### config.mk
export PLATFORM = ihp-sg13g2
export DESIGN_NAME = invert_arbiter
export DESIGN_NICKNAME = d
export VERILOG_FILES = /design/src/rtl/invert_arbiter.sv
export SDC_FILE = /design/constraint.sdc
export NUM_CORES = 1
export LEC_CHECK = 0
export BUFFER_PORTS_ARGS = -buffer_cell sg13g2_buf_2
export CORE_UTILIZATION = 51
export DETAILED_ROUTE_END_ITERATION = 6
export GPL_TIMING_DRIVEN = 0
export PLACE_DENSITY = 0.9
export SYNTH_ARGS = -nofsm -noshare
export SYNTH_HDL_FRONTEND = slang
export SYNTH_SLANG_ARGS = --single-unit
### constraint.sdc
create_clock -name clk -period 1.6 [get_ports clk]
set_input_delay 0.48 -clock clk [delete_from_list [all_inputs] [get_ports clk]]
set_output_delay 0.48 -clock clk [all_outputs]
set_load 0.005 [all_outputs]
### src/rtl/invert_arbiter.sv
// Round-robin arbiter sharing one registered inverter between NUM_REQ requesters.
// Define INVERT_ARB_FIXED_PRIO_EN for fixed priority (requester 0 highest).
module invert_arbiter #(
  parameter int NUM_REQ    = 4,
  parameter int DATA_WIDTH = 8,
  parameter int ID_WIDTH   = 2
) (
  input  logic                          clk,
  input  logic                          rst,
  input  logic [NUM_REQ-1:0]            req_valid,
  input  logic [NUM_REQ*DATA_WIDTH-1:0] req_data,
  output logic [NUM_REQ-1:0]            req_ready,
  output logic                          rsp_valid,
  output logic [DATA_WIDTH-1:0]         rsp_data,
  output logic [ID_WIDTH-1:0]           rsp_id,
  input  logic                          rsp_ready
);

  typedef enum logic [1:0] {
    IDLE   = 2'd0,
    INVERT = 2'd1,
    RESP   = 2'd2
  } state_e;

  state_e                state_q, state_d;
  logic [ID_WIDTH-1:0]   start_idx;
  logic [ID_WIDTH-1:0]   win_idx;
  logic                  found;
  logic                  accept;
  logic [DATA_WIDTH-1:0] opnd_q, opnd_d;
  logic [ID_WIDTH-1:0]   id_q, id_d;
  logic                  rsp_valid_q, rsp_valid_d;
  logic [DATA_WIDTH-1:0] rsp_data_q, rsp_data_d;
  logic [ID_WIDTH-1:0]   rsp_id_q, rsp_id_d;

`ifdef INVERT_ARB_FIXED_PRIO_EN
  assign start_idx = '0;
`else
  logic [ID_WIDTH-1:0] rr_ptr_q, rr_ptr_d;

  always_comb begin
    rr_ptr_d = rr_ptr_q;
    if (accept) begin
      rr_ptr_d = (int'(win_idx) == NUM_REQ - 1)
               ? '0 : win_idx + ID_WIDTH'(1);
    end
  end

  always_ff @(posedge clk) begin
    if (rst) rr_ptr_q <= '0;
    else     rr_ptr_q <= rr_ptr_d;
  end

  assign start_idx = rr_ptr_q;
`endif

  // Circular search starting at start_idx; first valid wins.
  always_comb begin
    int idx;
    found   = 1'b0;
    win_idx = '0;
    idx     = 0;
    for (int k = 0; k < NUM_REQ; k++) begin
      idx = int'(start_idx) + k;
      if (idx >= NUM_REQ) idx = idx - NUM_REQ;
      if (!found && req_valid[idx]) begin
        found   = 1'b1;
        win_idx = ID_WIDTH'(idx);
      end
    end
  end

  assign accept = (state_q == IDLE) && found && !rst;

  always_comb begin
    req_ready = '0;
    if (accept) begin
      req_ready = {{(NUM_REQ-1){1'b0}}, 1'b1} << win_idx;
    end
  end

  always_comb begin
    state_d     = state_q;
    opnd_d      = opnd_q;
    id_d        = id_q;
    rsp_valid_d = rsp_valid_q;
    rsp_data_d  = rsp_data_q;
    rsp_id_d    = rsp_id_q;
    unique case (state_q)
      IDLE: begin
        if (accept) begin
          opnd_d  = req_data[win_idx*DATA_WIDTH +: DATA_WIDTH];
          id_d    = win_idx;
          state_d = INVERT;
        end
      end
      INVERT: begin
        rsp_data_d  = ~opnd_q;
        rsp_id_d    = id_q;
        rsp_valid_d = 1'b1;
        state_d     = RESP;
      end
      RESP: begin
        if (rsp_ready) begin
          rsp_valid_d = 1'b0;
          state_d     = IDLE;
        end
      end
      default: state_d = IDLE;
    endcase
  end

  always_ff @(posedge clk) begin
    if (rst) begin
      state_q     <= IDLE;
      opnd_q      <= '0;
      id_q        <= '0;
      rsp_valid_q <= 1'b0;
      rsp_data_q  <= '0;
      rsp_id_q    <= '0;
    end else begin
      state_q     <= state_d;
      opnd_q      <= opnd_d;
      id_q        <= id_d;
      rsp_valid_q <= rsp_valid_d;
      rsp_data_q  <= rsp_data_d;
      rsp_id_q    <= rsp_id_d;
    end
  end

  assign rsp_valid = rsp_valid_q;
  assign rsp_data  = rsp_data_q;
  assign rsp_id    = rsp_id_q;

endmodule
==> flow_metrics.py, run 1 <==
metrics = {
    "timing": {
        "hold_viol_final": 0,
        "rsz0062_at_grt": "true",
        "finalCritPeriodShare_pct": 111,
        "slew_headroom_pct": 90.9,
        "tightest_slew_ns": 0.229,
        "setup_slack_ns": -0.175,
        "fmax_mhz": 563,
        "drv_fanout": 0,
        "slew_viol_final": 0,
        "setup_viol": 4,
        "skew_ns": 0.00337,
        "whs_ns": 0.306,
        "finalCriticalPeriod_ns": 1.77,
        "finalSetupTns_ns": -0.641,
    },
    "worst_hold_path": {
        "min_path_type": "flop to flop",
    },
    "worst_setup_path": {
        "crit_fanout": 4,
        "worstSetupPathType": "input pin to primary output",
        "rrSetupSlack_ns": 0.11,
        "cp-end-kind": "primary output",
        "crit_path_start_kind": "input pin",
        "cpPeakStageDelay_ns": 0.15,
        "worstReg2RegEnd": "opnd_q[6]",
        "cp-startpoint": "req_valid[1]",
        "cp.arrival_ns": 1.29,
        "endpoint": "req_ready[2]",
        "crit_top_cell": "buf_16",
        "crit_chain": "buf_16 > buf_1 > inv_1 > a21oi_1 > nor2_2 > buf_8 > buf_16 > and3_1 > buf_2",
        "reg2reg_from": "rr_ptr_q[0]",
        "cp_slowest_cell": "a21oi_1",
        "required_ns": 1.12,
        "r2r_cells": 9,
    },
    "die": {
        "fp.dieW_um": 107,
        "io_pins": 54,
        "tapCellCount": 0,
        "rows": 18,
        "die_h_um": 107,
        "dieArea_mm2": 0.0114,
        "initial_core_util_pct": 54.0,
        "core_mm2": 0.00487,
    },
    "power": {
        "p_int_w": 0.00133,
        "p_sw_w": 0.000324,
        "power.density_mw_per_mm2": 428,
        "p_clk_share_pct": 15.4,
        "p_leak_nw": 94.2,
        "swShare_pct": 19.6,
        "p_comb_share_pct": 25.9,
        "p_seq_share_pct": 58.8,
        "power_w": 0.00165,
        "ir_drop_v": 0.00310,
    },
    "detailed_routing": {
        "wl_um": 6310,
        "remaining_drc_errors": 0,
        "ant_nets": 0,
        "wl_metal2_um": 3390,
        "wl_metal4_um": 405,
        "wl_metal3_um": 2520,
        "firstDrtPassIters": 4,
        "drtIter0Drc": 103,
        "post_drt_wl_per_cell_um": 24.8,
        "via_count": 1401,
        "via_per_inst": 5.52,
    },
    "synthesis": {
        "netlist_area_mm2": 0.00263,
        "ys_ff_latch": 25,
        "ys_warn_count": 1,
        "ys_seq_area_share_pct": 46.6,
        "syn_inst": 140,
        "ys_types": 28,
        "syn_avg_cell_area_um2": 18.8,
        "synth_flop_cell": "dfrbpq_1",
    },
    "grt": {
        "grt_pass1_wl_um": 9510,
        "grt_pass1_vias": 1422,
        "use_metal4_pct": 0.471,
        "use_metal2_pct": 20.8,
        "grt_antenna_before_repair": 0,
        "overflow": 0,
        "grt_usage_pct": 7.78,
        "grtUsagemetal3_pct": 11.1,
        "grt_max_degree": 9,
        "top_usage_layer": "Metal2",
    },
    "final_layout": {
        "postLayoutCoreUtil_pct": 79.4,
        "area_growth_syn_to_layout_pct": 46.9,
        "stdcell_count": 254,
        "antennaDiodeCount": 0,
        "drive_above_1_share_pct": 31.9,
        "fill_cells": 199,
        "nets": 292,
    },
    "run_status": {
        "violations": "setup timing",
        "outcome": "complete, but fails checks",
    },
    "clock_tree": {
        "cts_made_buffers": 5,
        "clkSinkCount": 25,
        "cts_buffer_depth": 2,
        "clk_pin_slew_ns": 0.05,
        "cts_tree": "built",
        "htreeDepth": 2,
        "cts_root_buf": "buf_4",
        "clk_latency_ns": 0.19,
    },
    "placement": {
        "placedCellCount": 225,
        "gp_congestion": 0.580,
        "post-dp-hpwl_um": 4370,
        "port_buffers": 53,
    },
    "run": {
        "cap_violations": 0,
    },
}
[worst min path at each step]
| stage | from | endpoint | slack [ns] | cells past startpoint |
|---|---|---|---|---|
| floorplan | id_q[0] | id_q[0] | 0.28 | 2 |
| global placement | id_q[1] | id_q[1] | 0.29 | 2 |
| detailed placement | rsp_valid | rsp_valid | 0.30 | 2 |
| CTS | id_q[0] | id_q[0] | 0.31 | 2 |
| global route | rsp_data[0] | rsp_data[0] | 0.33 | 2 |
| finish | id_q[0] | id_q[0] | 0.31 | 2 |
[synth_stat cells, types with 3 or more instances]
master    count  area share, %
buf_8         3            2.7
nand2_1       3           0.83
mux2_1       10            6.9
nand2b_1      5            1.7
mux4_1        8             12
and2_1        3            1.0
nor2_1       20            5.5
nor2b_1      13            4.5
inv_1         7            1.4
a221oi_1      3            1.7
buf_1         4            1.1
a21oi_1      13            4.5
nor3_1        4            1.4
dfrbpq_1     25             47
[state kept, by name, summed over array words and instances (netlist names)]
| register | count |
|---|---|
| rsp_id | 2 |
| state_q | 2 |
| opnd_q | 8 |
| rsp_valid | 1 |
| rsp_data | 8 |
| rr_ptr_q | 2 |
| id_q | 2 |
[worst max-delay path, delay by kind of cell]
kind,cells,cell delay [ns]
buffers and inverters,6,0.45
AO/OA/AOI/OAI,1,0.15
AND/OR/NAND/NOR,2,0.22
[layout by cell type, fill, tap and decap left out, drive strengths merged]
cell and count:
nor2 21, mux4 8, a21oi 13, mux2 10, buf 96, nand4 1, nor3 4, or2 2
a22oi 2, nor2b 15, and3 1, a221oi 3, dfrbpq 25, tiehi 25, or4 2, and2 3
nor4 3, and4 1, nand2 4, inv 10, nand2b 5
[stage by stage]
step | area, um2 | setup WS (ns)
floorplan | 2830 | -0.00858
global placement | 3310 | -0.264
detailed placement | 3360 | -0.459
CTS | 3850 | -0.186
global route | 3860 | -0.250
finish | 3860 | -0.175
[repair_timing]
action / in CTS / in global routing
hold buffers: 0 / 0
endpoints found under the setup margin: 11 / 6
resized for setup: 28 / 8
pin swaps: 11 / 9
setup buffers: 23 / 6
[layout make-up]
class	instances	area [um2]	share of cell area, %
Sequential cell	25	1230	31.8
Clock buffer	5	72.6	1.88
Clock inverter	3	16.3	0.423
Tie cell	25	181	4.70
Inverter	7	43.5	1.13
Buffer	8	145	3.76
Timing Repair Buffer	83	904	23.4
Multi-Input combinational cell	98	1270	33.0
[kinds of logic (layout without fill, tap and decap cells)]
group                  after synthesis  count (layout)  share of synthesized area (%)
other                                1              25                          0.276
DFF                                 25              25                           46.6
muxes                               18              18                           18.5
AOI/OAI and AO/OA                   18              18                           6.97
and+or+nand+nor                     62              62                           21.7
buffers and inverters               16             106                           5.94
[per-layer routing]
metal / part of all wire [%] / up-vias
Metal5: 0 / -
Metal4: 6.4 / 2
Metal3: 40 / 86
Metal2: 54 / 592
Metal1: - / 721
[power by group through the flow]
stage | Sequential (W) | Combinational (W) | Clock (W)
after floorplan | 0.000974 | 0.000240 | 0
after global placement | 0.000979 | 0.000323 | 0
after detailed placement | 0.000981 | 0.000343 | 0
after CTS | 0.000971 | 0.000417 | 0.000260
after global routing | 0.000977 | 0.000462 | 0.000285
final | 0.000971 | 0.000427 | 0.000254
No activity file was read; power rests on OpenSTA's default activity.
==> inputs of run 2 (changes only) <==
--- a/config.mk
+++ b/config.mk
@@ -6,10 +6,10 @@
 export NUM_CORES = 1
 export LEC_CHECK = 0
 export BUFFER_PORTS_ARGS = -buffer_cell sg13g2_buf_2
-export CORE_UTILIZATION = 51
+export CORE_UTILIZATION = 55
 export DETAILED_ROUTE_END_ITERATION = 6
 export GPL_TIMING_DRIVEN = 0
-export PLACE_DENSITY = 0.9
+export PLACE_DENSITY = 0.86
 export SYNTH_ARGS = -nofsm -noshare
 export SYNTH_HDL_FRONTEND = slang
 export SYNTH_SLANG_ARGS = --single-unit
==> constraint.sdc (replaced) <==
create_clock -name clk -period 2.1 [get_ports clk]
set_input_delay 0.63 -clock clk [delete_from_list [all_inputs] [get_ports clk]]
set_output_delay 0.63 -clock clk [all_outputs]
set_load 0.005 [all_outputs]
==> flow_metrics.py, run 2 (same netlist as run 1, synthesis figures left out) <==
metrics = {
    "clock_tree": {
        "hold_buffers": 0,
        "cts_buffer_depth": 2,
        "clk_latency_ns": 0.22,
        "cts_tree": "built",
        "cts_root_buf": "buf_2",
        "clkSinkCount": 25,
        "cts_made_buffers": 5,
        "htreeDepth": 2,
        "clk_pin_slew_ns": 0.07,
    },
    "worst_setup_path": {
        "cpPeakStageDelay_ns": 0.20,
        "crit_chain": "buf_16 > or2_1 > nor3_2 > or4_1 > buf_8 > buf_8 > or2_1 > nor3_2 > buf_2",
        "cp-end-kind": "primary output",
        "required_ns": 1.47,
        "crit_path_start_kind": "input pin",
        "critical_path_depth": 9,
        "worstReg2RegEnd": "opnd_q[5]",
        "critPathTopFamily": "simple AND/OR/NAND/NOR gates",
        "rrSetupSlack_ns": 0.67,
        "cp.arrival_ns": 1.60,
        "cp_num_buf_inv": 4,
        "reg2reg_from": "rr_ptr_q[1]",
        "crit_fanout": 3,
        "r2r_cells": 9,
        "cp_slowest_cell": "or4_1",
        "worstSetupPathType": "input pin to primary output",
    },
    "die": {
        "fp.dieW_um": 104,
        "dieArea_mm2": 0.0108,
        "initial_core_util_pct": 59.6,
        "rows": 17,
        "die_h_um": 104,
        "core_mm2": 0.00441,
        "tapCellCount": 0,
        "io_pins": 54,
    },
    "timing": {
        "setup_viol": 4,
        "drv_fanout": 0,
        "rsz0062_at_grt": "true",
        "tightest_slew_ns": 0.211,
        "finalCriticalPeriod_ns": 2.23,
        "slew_viol_final": 0,
        "finalCritPeriodShare_pct": 106,
        "whs_ns": 0.318,
        "slew_headroom_pct": 91.6,
        "fmax_mhz": 448,
        "hold_viol_final": 0,
        "skew_ns": 0.0110,
        "setup_slack_ns": -0.134,
    },
    "power": {
        "p_sw_w": 0.000283,
        "p_int_w": 0.000975,
        "ir_drop_v": 0.00251,
        "p_comb_share_pct": 28.7,
        "power_w": 0.00126,
        "p_seq_share_pct": 58.6,
        "swShare_pct": 22.5,
        "p_leak_nw": 69.8,
        "power.density_mw_per_mm2": 320,
        "p_clk_share_pct": 12.6,
    },
    "detailed_routing": {
        "via_count": 1681,
        "via_per_inst": 6.37,
        "wl_metal4_um": 840,
        "remaining_drc_errors": 0,
        "wl_metal3_um": 3660,
        "firstDrtPassIters": 4,
        "post_drt_wl_per_cell_um": 32.0,
        "drtIter0Drc": 151,
        "wl_um": 8450,
        "wl_metal2_um": 3940,
        "ant_nets": 0,
    },
    "final_layout": {
        "antennaDiodeCount": 0,
        "drive_above_1_share_pct": 30.7,
        "final_common_cell": "buf_2",
        "nets": 302,
        "most-common-layout-cells": "buf_2, buf_1, dfrbpq_1, tiehi, nor2_1",
        "area_growth_syn_to_layout_pct": 49.6,
        "fill_cells": 122,
    },
    "grt": {
        "grt_pass1_wl_um": 10000,
        "overflow": 0,
        "grt_antenna_before_repair": 0,
        "grt_pass1_vias": 1503,
        "grt_max_degree": 9,
        "grt_usage_pct": 8.59,
    },
    "worst_hold_path": {
        "hold-path-endpoint": "rsp_data[5]",
        "hold_depth": 2,
        "hold_start": "rsp_data[5]",
        "min_path_type": "flop to flop",
    },
    "run_status": {
        "violations": "setup timing",
        "outcome": "complete, but fails checks",
    },
    "placement": {
        "gp_congestion": 0.629,
        "post-dp-hpwl_um": 4350,
        "port_buffers": 53,
    },
    "run": {
        "cap_violations": 0,
    },
}
[run 2: cell types whose count changed in the layout (fill, tap and decap cells not counted), sizes merged]
cell,previous run,this run
buf,96,106
[run 2: layout make-up]
type	count	area, um2	share of cell area, %
plain buffers	8	145	3.69
multi-input cells	98	1280	32.5
inverters	7	39.9	1.01
clock inverters	3	16.3	0.415
clock buffers	5	45.4	1.15
tie cells	25	181	4.61
repair buffers	93	1000	25.5
flip-flops and latches	25	1220	31.1
[run 2: worst register-to-register path, stage by stage (launching register included)]
cell	delay, ns
dfrbpq_1	0.21
buf_8	0.08
buf_2	0.12
nor4_2	0.22
nor2_2	0.10
buf_8	0.09
buf_4	0.09
buf_1	0.08
mux4_1	0.22
mux2_1	0.12
[run 2: power by group through the flow]
stage                     logic [W]  registers [W]  clock network [W]
final                      0.000362       0.000738           0.000159
after floorplan            0.000181       0.000742                  0
after global routing       0.000381       0.000739           0.000184
after global placement     0.000242       0.000745                  0
after CTS                  0.000293       0.000735           0.000158
after detailed placement   0.000259       0.000748                  0
[run 2: worst max-delay path by stage]
stage                      start           end  slack [ns]
floorplan           req_valid[2]  req_ready[0]        0.17
global route        req_valid[1]  req_ready[3]       -0.21
CTS                 req_valid[3]  req_ready[0]       -0.06
detailed placement  req_valid[3]  req_ready[1]       -0.32
finish              req_valid[1]  req_ready[3]       -0.13
global placement    req_valid[2]  req_ready[0]       -0.08
[run 2: per-layer routing]
layer   global-route usage, %  share of wire (%)
Metal4                  0.812                9.9
Metal2                   22.3                 47
Metal3                   12.6                 43
Metal5                      0                  0
[run 2: metrics by stage]
stage / cells / util (%) / setup slack, ns / instance area (um2) / TNS (ns)
6_report: 264 / 89.2 / -0.134 / 3930 / -0.303
5_1_grt: 264 / 89.2 / -0.207 / 3930 / -0.513
4_1_cts: 244 / 83.4 / -0.0581 / 3680 / -0.212
3_5_place_dp: 225 / 75.8 / -0.323 / 3340 / -1.16
3_3_place_gp: 217 / 74.5 / -0.0785 / 3280 / -0.147
2_1_floorplan: 164 / - / 0.171 / 2800 / 0
[run 2: timing repair]
action / 4_1_cts / 5_1_grt
gates resized for setup: 20 / 15
pin swaps: 10 / 12
setup buffers: 12 / 21
endpoints found under the setup margin: 4 / 4
hold endpoints to repair: 0 / 0
